$ cat config.mk
export PLATFORM = ihp-sg13g2
export DESIGN_NAME = mux_sel_sequencer
export DESIGN_NICKNAME = d
export VERILOG_FILES = /design/src/rtl/mux_sel_sequencer.sv
export SDC_FILE = /design/constraint.sdc
export NUM_CORES = 1
export LEC_CHECK = 0
export BUFFER_PORTS_ARGS = -buffer_cell sg13g2_buf_2
export CORE_AREA = 25 25 88 91
export CTS_BUF_LIST = sg13g2_buf_4 sg13g2_buf_8
export CTS_CLUSTER_SIZE = 5
export DETAILED_ROUTE_END_ITERATION = 8
export DIE_AREA = 0 0 113 116
export PLACE_DENSITY = 0.73
export SLEW_MARGIN = 20
export SYNTH_ARGS = -nofsm -noshare
export SYNTH_HDL_FRONTEND = slang
export SYNTH_SLANG_ARGS = --single-unit
$ cat constraint.sdc
create_clock -name clk -period 0.92 [get_ports clk]
set_input_delay 0.092 -clock clk [delete_from_list [all_inputs] [get_ports clk]]
set_output_delay 0.092 -clock clk [all_outputs]
set_load 0.03 [all_outputs]
$ cat src/rtl/mux_sel_sequencer.sv
// mux_sel_sequencer: scans a 4:1 mux through sel codes 0..3 and packs x_in into frame.
// Optional macro SEQ_AUTO_RESTART_EN: frame handshake restarts the scan without start.
module mux_sel_sequencer #(
  parameter int unsigned DWELL = 2
) (
  input  logic       clk,
  input  logic       rst_n,
  input  logic       start,
  input  logic [1:0] x_in,
  input  logic       frame_ready,
  output logic [1:0] sel,
  output logic [7:0] frame,
  output logic       frame_valid,
  output logic       busy
);

  typedef enum logic [1:0] {
    IDLE = 2'd0,
    SCAN = 2'd1,
    HOLD = 2'd2
  } state_t;

  localparam logic [3:0] LAST = 4'(DWELL - 1);

  state_t     state;
  logic [3:0] cnt;

  // Scan sequencer: dwell on each sel code, capture x_in, then hold frame.
  always_ff @(posedge clk) begin
    if (!rst_n) begin
      state       <= IDLE;
      sel         <= 2'd0;
      cnt         <= 4'd0;
      frame       <= 8'h00;
      frame_valid <= 1'b0;
      busy        <= 1'b0;
    end else begin
      unique case (state)
        IDLE: begin
          if (start) begin
            state <= SCAN;
            busy  <= 1'b1;
            sel   <= 2'd0;
            cnt   <= 4'd0;
          end
        end
        SCAN: begin
          if (cnt == LAST) begin
            cnt <= 4'd0;
            frame[{sel, 1'b0} +: 2] <= x_in;
            if (sel == 2'd3) begin
              state       <= HOLD;
              frame_valid <= 1'b1;
              sel         <= 2'd0;
            end else begin
              sel <= sel + 2'd1;
            end
          end else begin
            cnt <= cnt + 4'd1;
          end
        end
        HOLD: begin
          if (frame_ready) begin
            frame_valid <= 1'b0;
`ifdef SEQ_AUTO_RESTART_EN
            state <= SCAN;
            sel   <= 2'd0;
            cnt   <= 4'd0;
`else
            state <= IDLE;
            busy  <= 1'b0;
`endif
          end
        end
        default: begin
          state       <= IDLE;
          sel         <= 2'd0;
          cnt         <= 4'd0;
          frame_valid <= 1'b0;
          busy        <= 1'b0;
        end
      endcase
    end
  end

endmodule

==> impl_metrics.toml, run 1 <==
[outcome]
outcome = "completed"

[die]
die_h_um = 116
start_util = 0.411
core_mm2 = 0.00401
nWellTaps = 0
die_w_um = 113
die_area_mm2 = 0.0131
ios = 18
num_rows = 17

[worst_hold_path]
hp-class = "input port to flip-flop"
worst_hold_path.num_cells = 2

[power]
pwr-share-seq = 0.691
p_leak_nw = 125
power_w = 0.00157
peakVddDrop_mv = 5.88
combPwrFrac = 0.063
p_int_w = 0.00132
clkPwrFrac = 0.246
switching_share = 0.157
p_switching_w = 0.000245
power-per-cell-area_mw_per_mm2 = 718

[critical_path]
start_kind = "flip-flop"
crit_type = "flip-flop to flip-flop"
critPathCaptureType = "flip-flop"
cp_slowest_cell = "dfrbpq_1"
cp_num_buf_inv = 1
worstPathArrival_ps = 960
crit_path_max_fanout = 4
cp_top_family = "simple AND/OR/NAND/NOR gates"
reg2reg_depth = 5
required_ps = 970
max_stage_delay_ps = 200
path_cells = "nand2b_1, nor3_1, buf_2, a22oi_1, a21oi_1"
cp.depth = 5
r2r_slack_ps = 7

[cts]
path_clk_slew_ps = 40
h-tree-depth = 2
cts_tree = "done"
cts_buffer_depth = 2
hold_buffers = 0
clock_sinks = 18
insertion_delay_ps = 190
cts-root-buf = "buf_4"
cts_buffers = 5

[grt]
grt_overflow = 0
grt_max_degree = 9
grt_usage = 0.0348
grt_pass1_wl_mm = 4.87
grt_pass1_vias = 786
grt_antenna_before_repair = 0

[sta]
setup_violations = 0
fin_skew_ps = 4.98
relSlewSlack = 0.919
fin_crit_sh = 0.992
rsz0062_at_grt = "yes"
fin_crit_ps = 913
max_freq_mhz = 1100
drv_fanout = 0
slew_viol_final = 0
timing_hold_violations_final = 0
tightestPinTransition_ps = 204
setup_slack_ps = 7.07

[yosys]
synth_area_mm2 = 0.00165
ys_types = 23
yosysTopAreaCellShare = 0.535
yosys_warnings = 1
syn_avg_cell_area_um2 = 16.7
ys_seq_area_frac = 0.535
yosys.area.top_type = "dfrbpq_1"
synth.area.top_cells = "dfrbpq_1, a21oi_1, nor2_1"
synth_cells = 99
synth-seq-cells = 18

[cells_and_area]
drive_gt1_frac = 0.238
final_nets = 165
final_cell_mix = "buf_2, tiehi, buf_1"
antenna_cells = 0
regArea_um2 = 891
multiInputGateArea_um2 = 728
nFillCells = 226
syn2layout_area_growth_pct = 32.2
final_common_cell = "buf_2"

[place]
post-place-ws_ps = 8.12
routabilityCongestion = 0.474
dp_hpwl_mm = 2.48
numPortBuffers = 17

[detailed_routing]
drcViolationCount = 0
wl_mm = 3.18
vias_per_cell = 5.32
ant_nets = 0
dr_total_vias = 851
avgRoutedWirePerCell_um = 19.9
initialDrtViolationCount = 65
drtPass1Iterations = 4

[job]
drv_cap = 0
-- path summary, 6_finish.rpt --
kind             from        to
max            cnt[1]    sel[1]
min             rst_n  frame[4]
max reg2reg    cnt[1]    sel[1]
min reg2reg  frame[1]  frame[1]
-- cell usage after synthesis --
master and n:
mux2_1 2, nand2b_1 7, tiehi 1, nand2_1 8, a22oi_1 2, a21oi_1 14
buf_1 1, nor3_1 3, buf_8 1, and2_1 4, dfrbpq_1 18, nor4_2 1
inv_1 2, nand3_1 7, nor4_1 1, nor2_1 9, o21ai_1 6, or2_1 1
xnor2_1 1, nor2b_1 3, nand4_1 4, nor2b_2 2, or3_1 1
-- logic make-up (layout without fill, tap and decap cells) --
kind of cell	Yosys count	in the layout	share of synthesized area
multiplexers	2	2	0.0220
buffers and inverters	4	48	0.0253
AND/OR/NAND/NOR	51	51	0.282
XOR/XNOR	1	1	0.00880
flip-flops	18	18	0.535
AO/OA/AOI/OAI	22	22	0.123
other	1	18	0.00440
-- through the flow --
stage	area, µm²	utilization	cells	hold WS (ps)	setup TNS [ps]
6_report	2180	0.544	160	99.4	0
5_1_grt	2180	0.544	160	99.3	-270
4_1_cts	2120	0.530	157	92.6	0
3_5_place_dp	2030	0.507	149	292	0
3_3_place_gp	2030	0.507	149	279	0
2_1_floorplan	1770	-	116	179	0
-- metal layers --
metal	share of wire	track usage	wire, µm	vias to the layer above
Metal4	0.022	0	71	0
Metal1	-	-	-	464
Metal5	0	0	0	-
Metal3	0.33	0.0437	1070	12
Metal2	0.64	0.102	2050	375
-- power groups by stage --
stage / sequential [W] / clock, W / combinational, W
finish: 0.00108 / 0.000385 / 0.0000987
global route: 0.00108 / 0.000435 / 0.000111
CTS: 0.00108 / 0.000399 / 0.0000939
detailed placement: 0.00109 / 0 / 0.0000933
global placement: 0.00109 / 0 / 0.0000916
floorplan: 0.00110 / 0 / 0.0000519
-- state kept, by name, indices dropped and copies added (netlist names) --
| register | cells |
|---|---|
| cnt | 4 |
| frame | 8 |
| sel | 2 |
| state | 2 |
| frame_valid | 1 |
| busy | 1 |
-- layout make-up --
class                           instances  share of cell area
Tie cell                               18              0.0599
Clock buffer                            5              0.0333
Timing Repair Buffer                   38               0.152
Multi-Input combinational cell         76               0.334
Sequential cell                        18               0.408
Inverter                                2             0.00499
Clock inverter                          3             0.00749
-- what timing repair did --
item                                    in CTS  in global routing
hold endpoints to repair                     0                  0
pin swaps                                    1                  7
setup buffers                                0                  3
resized for setup                            1                  9
endpoints found under the setup margin       2                  8
(Power assumes the default switching activity.)
==> run 2, diff against run 1 <==
- CORE_AREA: 25 25 88 91 -> unset
- CORE_MARGIN: unset -> 20
- CORE_UTILIZATION: unset -> 30
- DIE_AREA: 0 0 113 116 -> unset
- GPL_TIMING_DRIVEN: unset -> 0
- PLACE_DENSITY: 0.73 -> 0.56
==> run 2 against run 1 <==
The run now ends with negative setup slack unresolved. Clock power grew 2%. Register-to-register slack lost 20 ps. Final cell count is the same. Clock skew shrank 1.7 ps. Critical endpoint is now frame[5]. Largest cell class unchanged.
==> impl_metrics.toml, run 2 (same netlist as run 1, synthesis figures left out) <==
[die]
num_rows = 18
die_area_mm2 = 0.0130
start_util = 0.328
die_h_um = 114
die_w_um = 114
nWellTaps = 0
core_mm2 = 0.00503
ios = 18

[critical_path]
crit_type = "flip-flop to flip-flop"
critPathCaptureType = "flip-flop"
start_kind = "flip-flop"
required_ps = 990
worstPathArrival_ps = 1010
crit_path_max_fanout = 7

[outcome]
violations = "negative setup slack"
outcome = "finished with violations"

[sta]
timing_hold_violations_final = 0
setup_tns_ps = -30.0
fin_skew_ps = 3.26
relSlewSlack = 0.929
tightestPinTransition_ps = 178
setup_slack_ps = -16.7
rsz0062_at_grt = "yes"
fin_crit_sh = 1.02
drv_fanout = 0
fin_crit_ps = 937
max_freq_mhz = 1070
setup_violations = 2
slew_viol_final = 0

[power]
power-per-cell-area_mw_per_mm2 = 724
p_switching_w = 0.000256
switching_share = 0.162
p_leak_nw = 184
p_int_w = 0.00132
clkPwrFrac = 0.249
peakVddDrop_mv = 5.91
power_w = 0.00158
combPwrFrac = 0.065
pwr-share-seq = 0.686

[place]
dp_hpwl_mm = 2.32
routabilityCongestion = 0.489
numPortBuffers = 17

[cts]
cts_buffers = 5
path_clk_slew_ps = 40
cts-root-buf = "buf_4"
cts_tree = "done"
clock_sinks = 18
cts_buffer_depth = 2
insertion_delay_ps = 190
hold_buffers = 0
h-tree-depth = 2

[detailed_routing]
initialDrtViolationCount = 60
dr_total_vias = 859
vias_per_cell = 5.37
avgRoutedWirePerCell_um = 20.4
wl_mm = 3.27
drtPass1Iterations = 4
ant_nets = 0
drcViolationCount = 0

[grt]
grt_pass1_vias = 857
grt_overflow = 0
grt_antenna_before_repair = 0
grt_usage = 0.0354
grt_max_degree = 9
grt_pass1_wl_mm = 4.95

[cells_and_area]
reg_top3 = "frame (8), cnt (4)"
final_cell_mix = "buf_2, buf_1, tiehi"
antenna_cells = 0
regMostFlops = "frame"
drive_gt1_frac = 0.256
final_nets = 165
largest_register_ff_count = 8
syn2layout_area_growth_pct = 32.3
final_common_cell = "buf_2"

[worst_hold_path]
hp-class = "input port to flip-flop"

[job]
drv_cap = 0
## run 2: power groups by stage
stage	Clock, W	Sequential, W	Combinational, W
3_5_place_dp	0	0.00109	0.0000892
6_report	0.000393	0.00108	0.000103
3_3_place_gp	0	0.00109	0.0000866
4_1_cts	0.000407	0.00108	0.000100
2_1_floorplan	0	0.00110	0.0000519
5_1_grt	0.000441	0.00108	0.000115
## run 2: repair_timing
action                     in CTS  in global routing
setup endpoints to repair      14                 13
setup buffers                  10                  9
gates resized for setup         7                  8
pin swaps                       6                  6
## run 2: routing by layer
metal	vias to the layer above	track usage	wire, µm
Metal2	380	0.0905	1870
Metal3	15	0.0554	1350
Metal4	0	0	41
Metal5	-	0	0
Metal1	464	-	-
## run 2: cell type report
type | count | area [µm²]
multi-input combinational | 76 | 744
buffer | 1 | 7.26
clock buffer | 5 | 72.6
fill | 325 | 2850
inverter | 2 | 10.9
timing repair buffer | 37 | 305
clock inverter | 3 | 16.3
tie | 18 | 131
sequential | 18 | 896
## run 2: critical path, stage by stage, from the launching register on
cell and delay [ps]:
dfrbpq_2 220, nor2b_1 140, nand4_1 200, mux2_1 180, and2_1 90
## run 2: path summary, 6_finish.rpt
path / to / slack, ps / from / cells past startpoint
setup / recovery: frame[5] / -20 / sel[1] / 4
hold / removal: frame[5] / 100 / rst_n / 2
setup reg to reg: frame[5] / -20 / sel[1] / 4
hold reg to reg: frame[2] / 290 / frame[2] / 2
## run 2: through the flow
stage	utilization	instance area, µm²	instances	setup slack (ps)	hold WS [ps]
2_1_floorplan	-	1770	116	4.81	179
3_3_place_gp	0.383	1930	133	-121	278
3_5_place_dp	0.386	1940	135	-300	283
4_1_cts	0.421	2120	152	-47.4	95.3
5_1_grt	0.434	2180	160	-55.1	98.9
6_report	0.434	2180	160	-16.7	97.7
==> run 3, diff against run 2 <==
- GPL_TIMING_DRIVEN: 0 -> unset
==> run 3 against run 2 <==
Combinational power barely moved. Power fell by 0.66%. Register-to-register slack improved by 30 ps. Critical path depth rose by 1. Critical endpoint is now frame[4]. Via count fell by 2.8%. Count of clock-buffer cells in the layout did not move. Routed wire length fell by 4.7%. The flow now finishes without violations. Cell area rose by 1.6%. Die area did not move.
==> impl_metrics.toml, run 3 (same netlist as run 1, synthesis figures left out) <==
[outcome]
outcome = "completed"

[sta]
timing_hold_violations_final = 0
relSlewSlack = 0.930
max_freq_mhz = 1110
slew_viol_final = 0
drv_fanout = 0
fin_crit_ps = 905
tightestPinTransition_ps = 177
fin_skew_ps = 2.70
setup_violations = 0
rsz0062_at_grt = "yes"
fin_crit_sh = 0.983

[worst_hold_path]
hp-class = "input port to flip-flop"
hold_end = "state[0]"
worst_hold_path.num_cells = 3
min_from = "start"

[detailed_routing]
drcViolationCount = 0
ant_nets = 0
dr_total_vias = 835
metal2_length_mm = 1.69
wl_metal4_um = 29
initialDrtViolationCount = 57
vias_per_cell = 5.15
wl_mm = 3.11
drtPass1Iterations = 4
routed-wl-metal3_mm = 1.40
avgRoutedWirePerCell_um = 19.2

[critical_path]
max_stage_delay_ps = 210
crit_type = "flip-flop to flip-flop"
timing.rr.start = "state[1]"
critPathCaptureType = "flip-flop"
reg2reg_depth = 5
cp_top_family = "simple AND/OR/NAND/NOR gates"
cp_slowest_cell = "dfrbpq_2"
required_ps = 990
r2r_slack_ps = 20
r2r-end = "frame[4]"
cp_num_buf_inv = 1
worstPathArrival_ps = 970
crit_path_max_fanout = 4
path_cells = "buf_8, nor2b_2, nand4_1, mux2_1, and2_1"
start_kind = "flip-flop"

[cts]
insertion_delay_ps = 190
path_clk_slew_ps = 40
cts-root-buf = "buf_4"
cts_buffer_depth = 2
clock_sinks = 18
cts_tree = "done"
h-tree-depth = 2
cts_buffers = 5
hold_buffers = 0

[die]
die_area_mm2 = 0.0130
start_util = 0.328
core_mm2 = 0.00503
num_rows = 18
ios = 18
die_h_um = 114
nWellTaps = 0
die_w_um = 114

[cells_and_area]
final_cell_mix = "buf_2, tiehi, buf_1"
multiInputGateArea_um2 = 746
reg_top3 = "frame (8), cnt (4)"
nFillCells = 325
final_nets = 168
final_common_cell = "buf_2"
regArea_um2 = 891
antenna_cells = 0
syn2layout_area_growth_pct = 34.4
final_cell_area_mm2 = 0.00222
largest_register_ff_count = 8
regMostFlops = "frame"
drive_gt1_frac = 0.265

[power]
p_int_w = 0.00132
switching_share = 0.161
pwr-share-seq = 0.688
power_w = 0.00157
p_switching_w = 0.000252
combPwrFrac = 0.064
power-per-cell-area_mw_per_mm2 = 708
p_leak_nw = 182
clkPwrFrac = 0.248
peakVddDrop_mv = 6.99

[grt]
grt_usage = 0.0363
grt_pass1_vias = 889
grt_antenna_before_repair = 0
grt_max_degree = 8
grt_pass1_wl_mm = 4.95
grt_overflow = 0

[place]
numPortBuffers = 17
postPlaceCellArea_mm2 = 0.00204
routabilityCongestion = 0.490
dp_hpwl_mm = 2.47

[job]
drv_cap = 0
[run 3: changes by cell type in the layout (fill, tap and decap cells not counted), moves of 2 or more]
cell / delta
dfrbpq_1: +3
buf_2: +3
dfrbpq_2: -3
nand2_2: +2
nand2_1: -2
[run 3: power by group through the flow]
stage,registers (W),logic [W],clock network (W)
2_1_floorplan,0.00110,0.0000519,0
3_3_place_gp,0.00109,0.0000946,0
3_5_place_dp,0.00109,0.0000949,0
4_1_cts,0.00108,0.0000964,0.000408
5_1_grt,0.00108,0.000112,0.000438
6_report,0.00108,0.000101,0.000389
[run 3: final cells by class]
type | instances | area share
sequential | 18 | 0.402
inverter | 2 | 0.00491
tie | 18 | 0.0589
multi-input combinational | 76 | 0.336
timing repair buffer | 41 | 0.160
clock buffer | 5 | 0.0327
clock inverter | 2 | 0.00491
[run 3: tightest hold or removal path, cell delays in order]
cell and delay, ps:
buf_2 60, nor2_1 50, nor4_1 40
[run 3: worst max path at each step]
stage,start,endpoint,cells after the start
floorplan,state[0],frame[4],5
global placement,state[1],frame[5],5
detailed placement,state[1],frame[2],6
CTS,cnt[0],frame[4],4
global route,cnt[2],frame[1],5
finish,state[1],frame[4],5
[run 3: layer usage]
| metal | up-vias | part of all wire | GRT usage |
|---|---|---|---|
| Metal5 | - | 0 | 0 |
| Metal4 | 0 | 0.0093 | 0 |
| Metal2 | 359 | 0.54 | 0.0886 |
| Metal3 | 6 | 0.45 | 0.0599 |
| Metal1 | 470 | - | - |
[run 3: repair_timing]
item	CTS	global route
resized for setup	2	11
setup buffers	1	5
cloned	0	0
pin swaps	0	9
setup endpoints to repair	4	10
[run 3: through the flow]
step	instances	hold WS [ps]	setup WS, ps	util	setup TNS, ps
finish	162	96.4	15.4	0.441	0
detailed placement	150	280	-4.30	0.406	-6.91
global placement	150	281	12.3	0.406	0
CTS	158	90.5	-0.637	0.425	-0.637
floorplan	116	179	4.81	-	0
global route	162	92.3	-35.9	0.441	-142
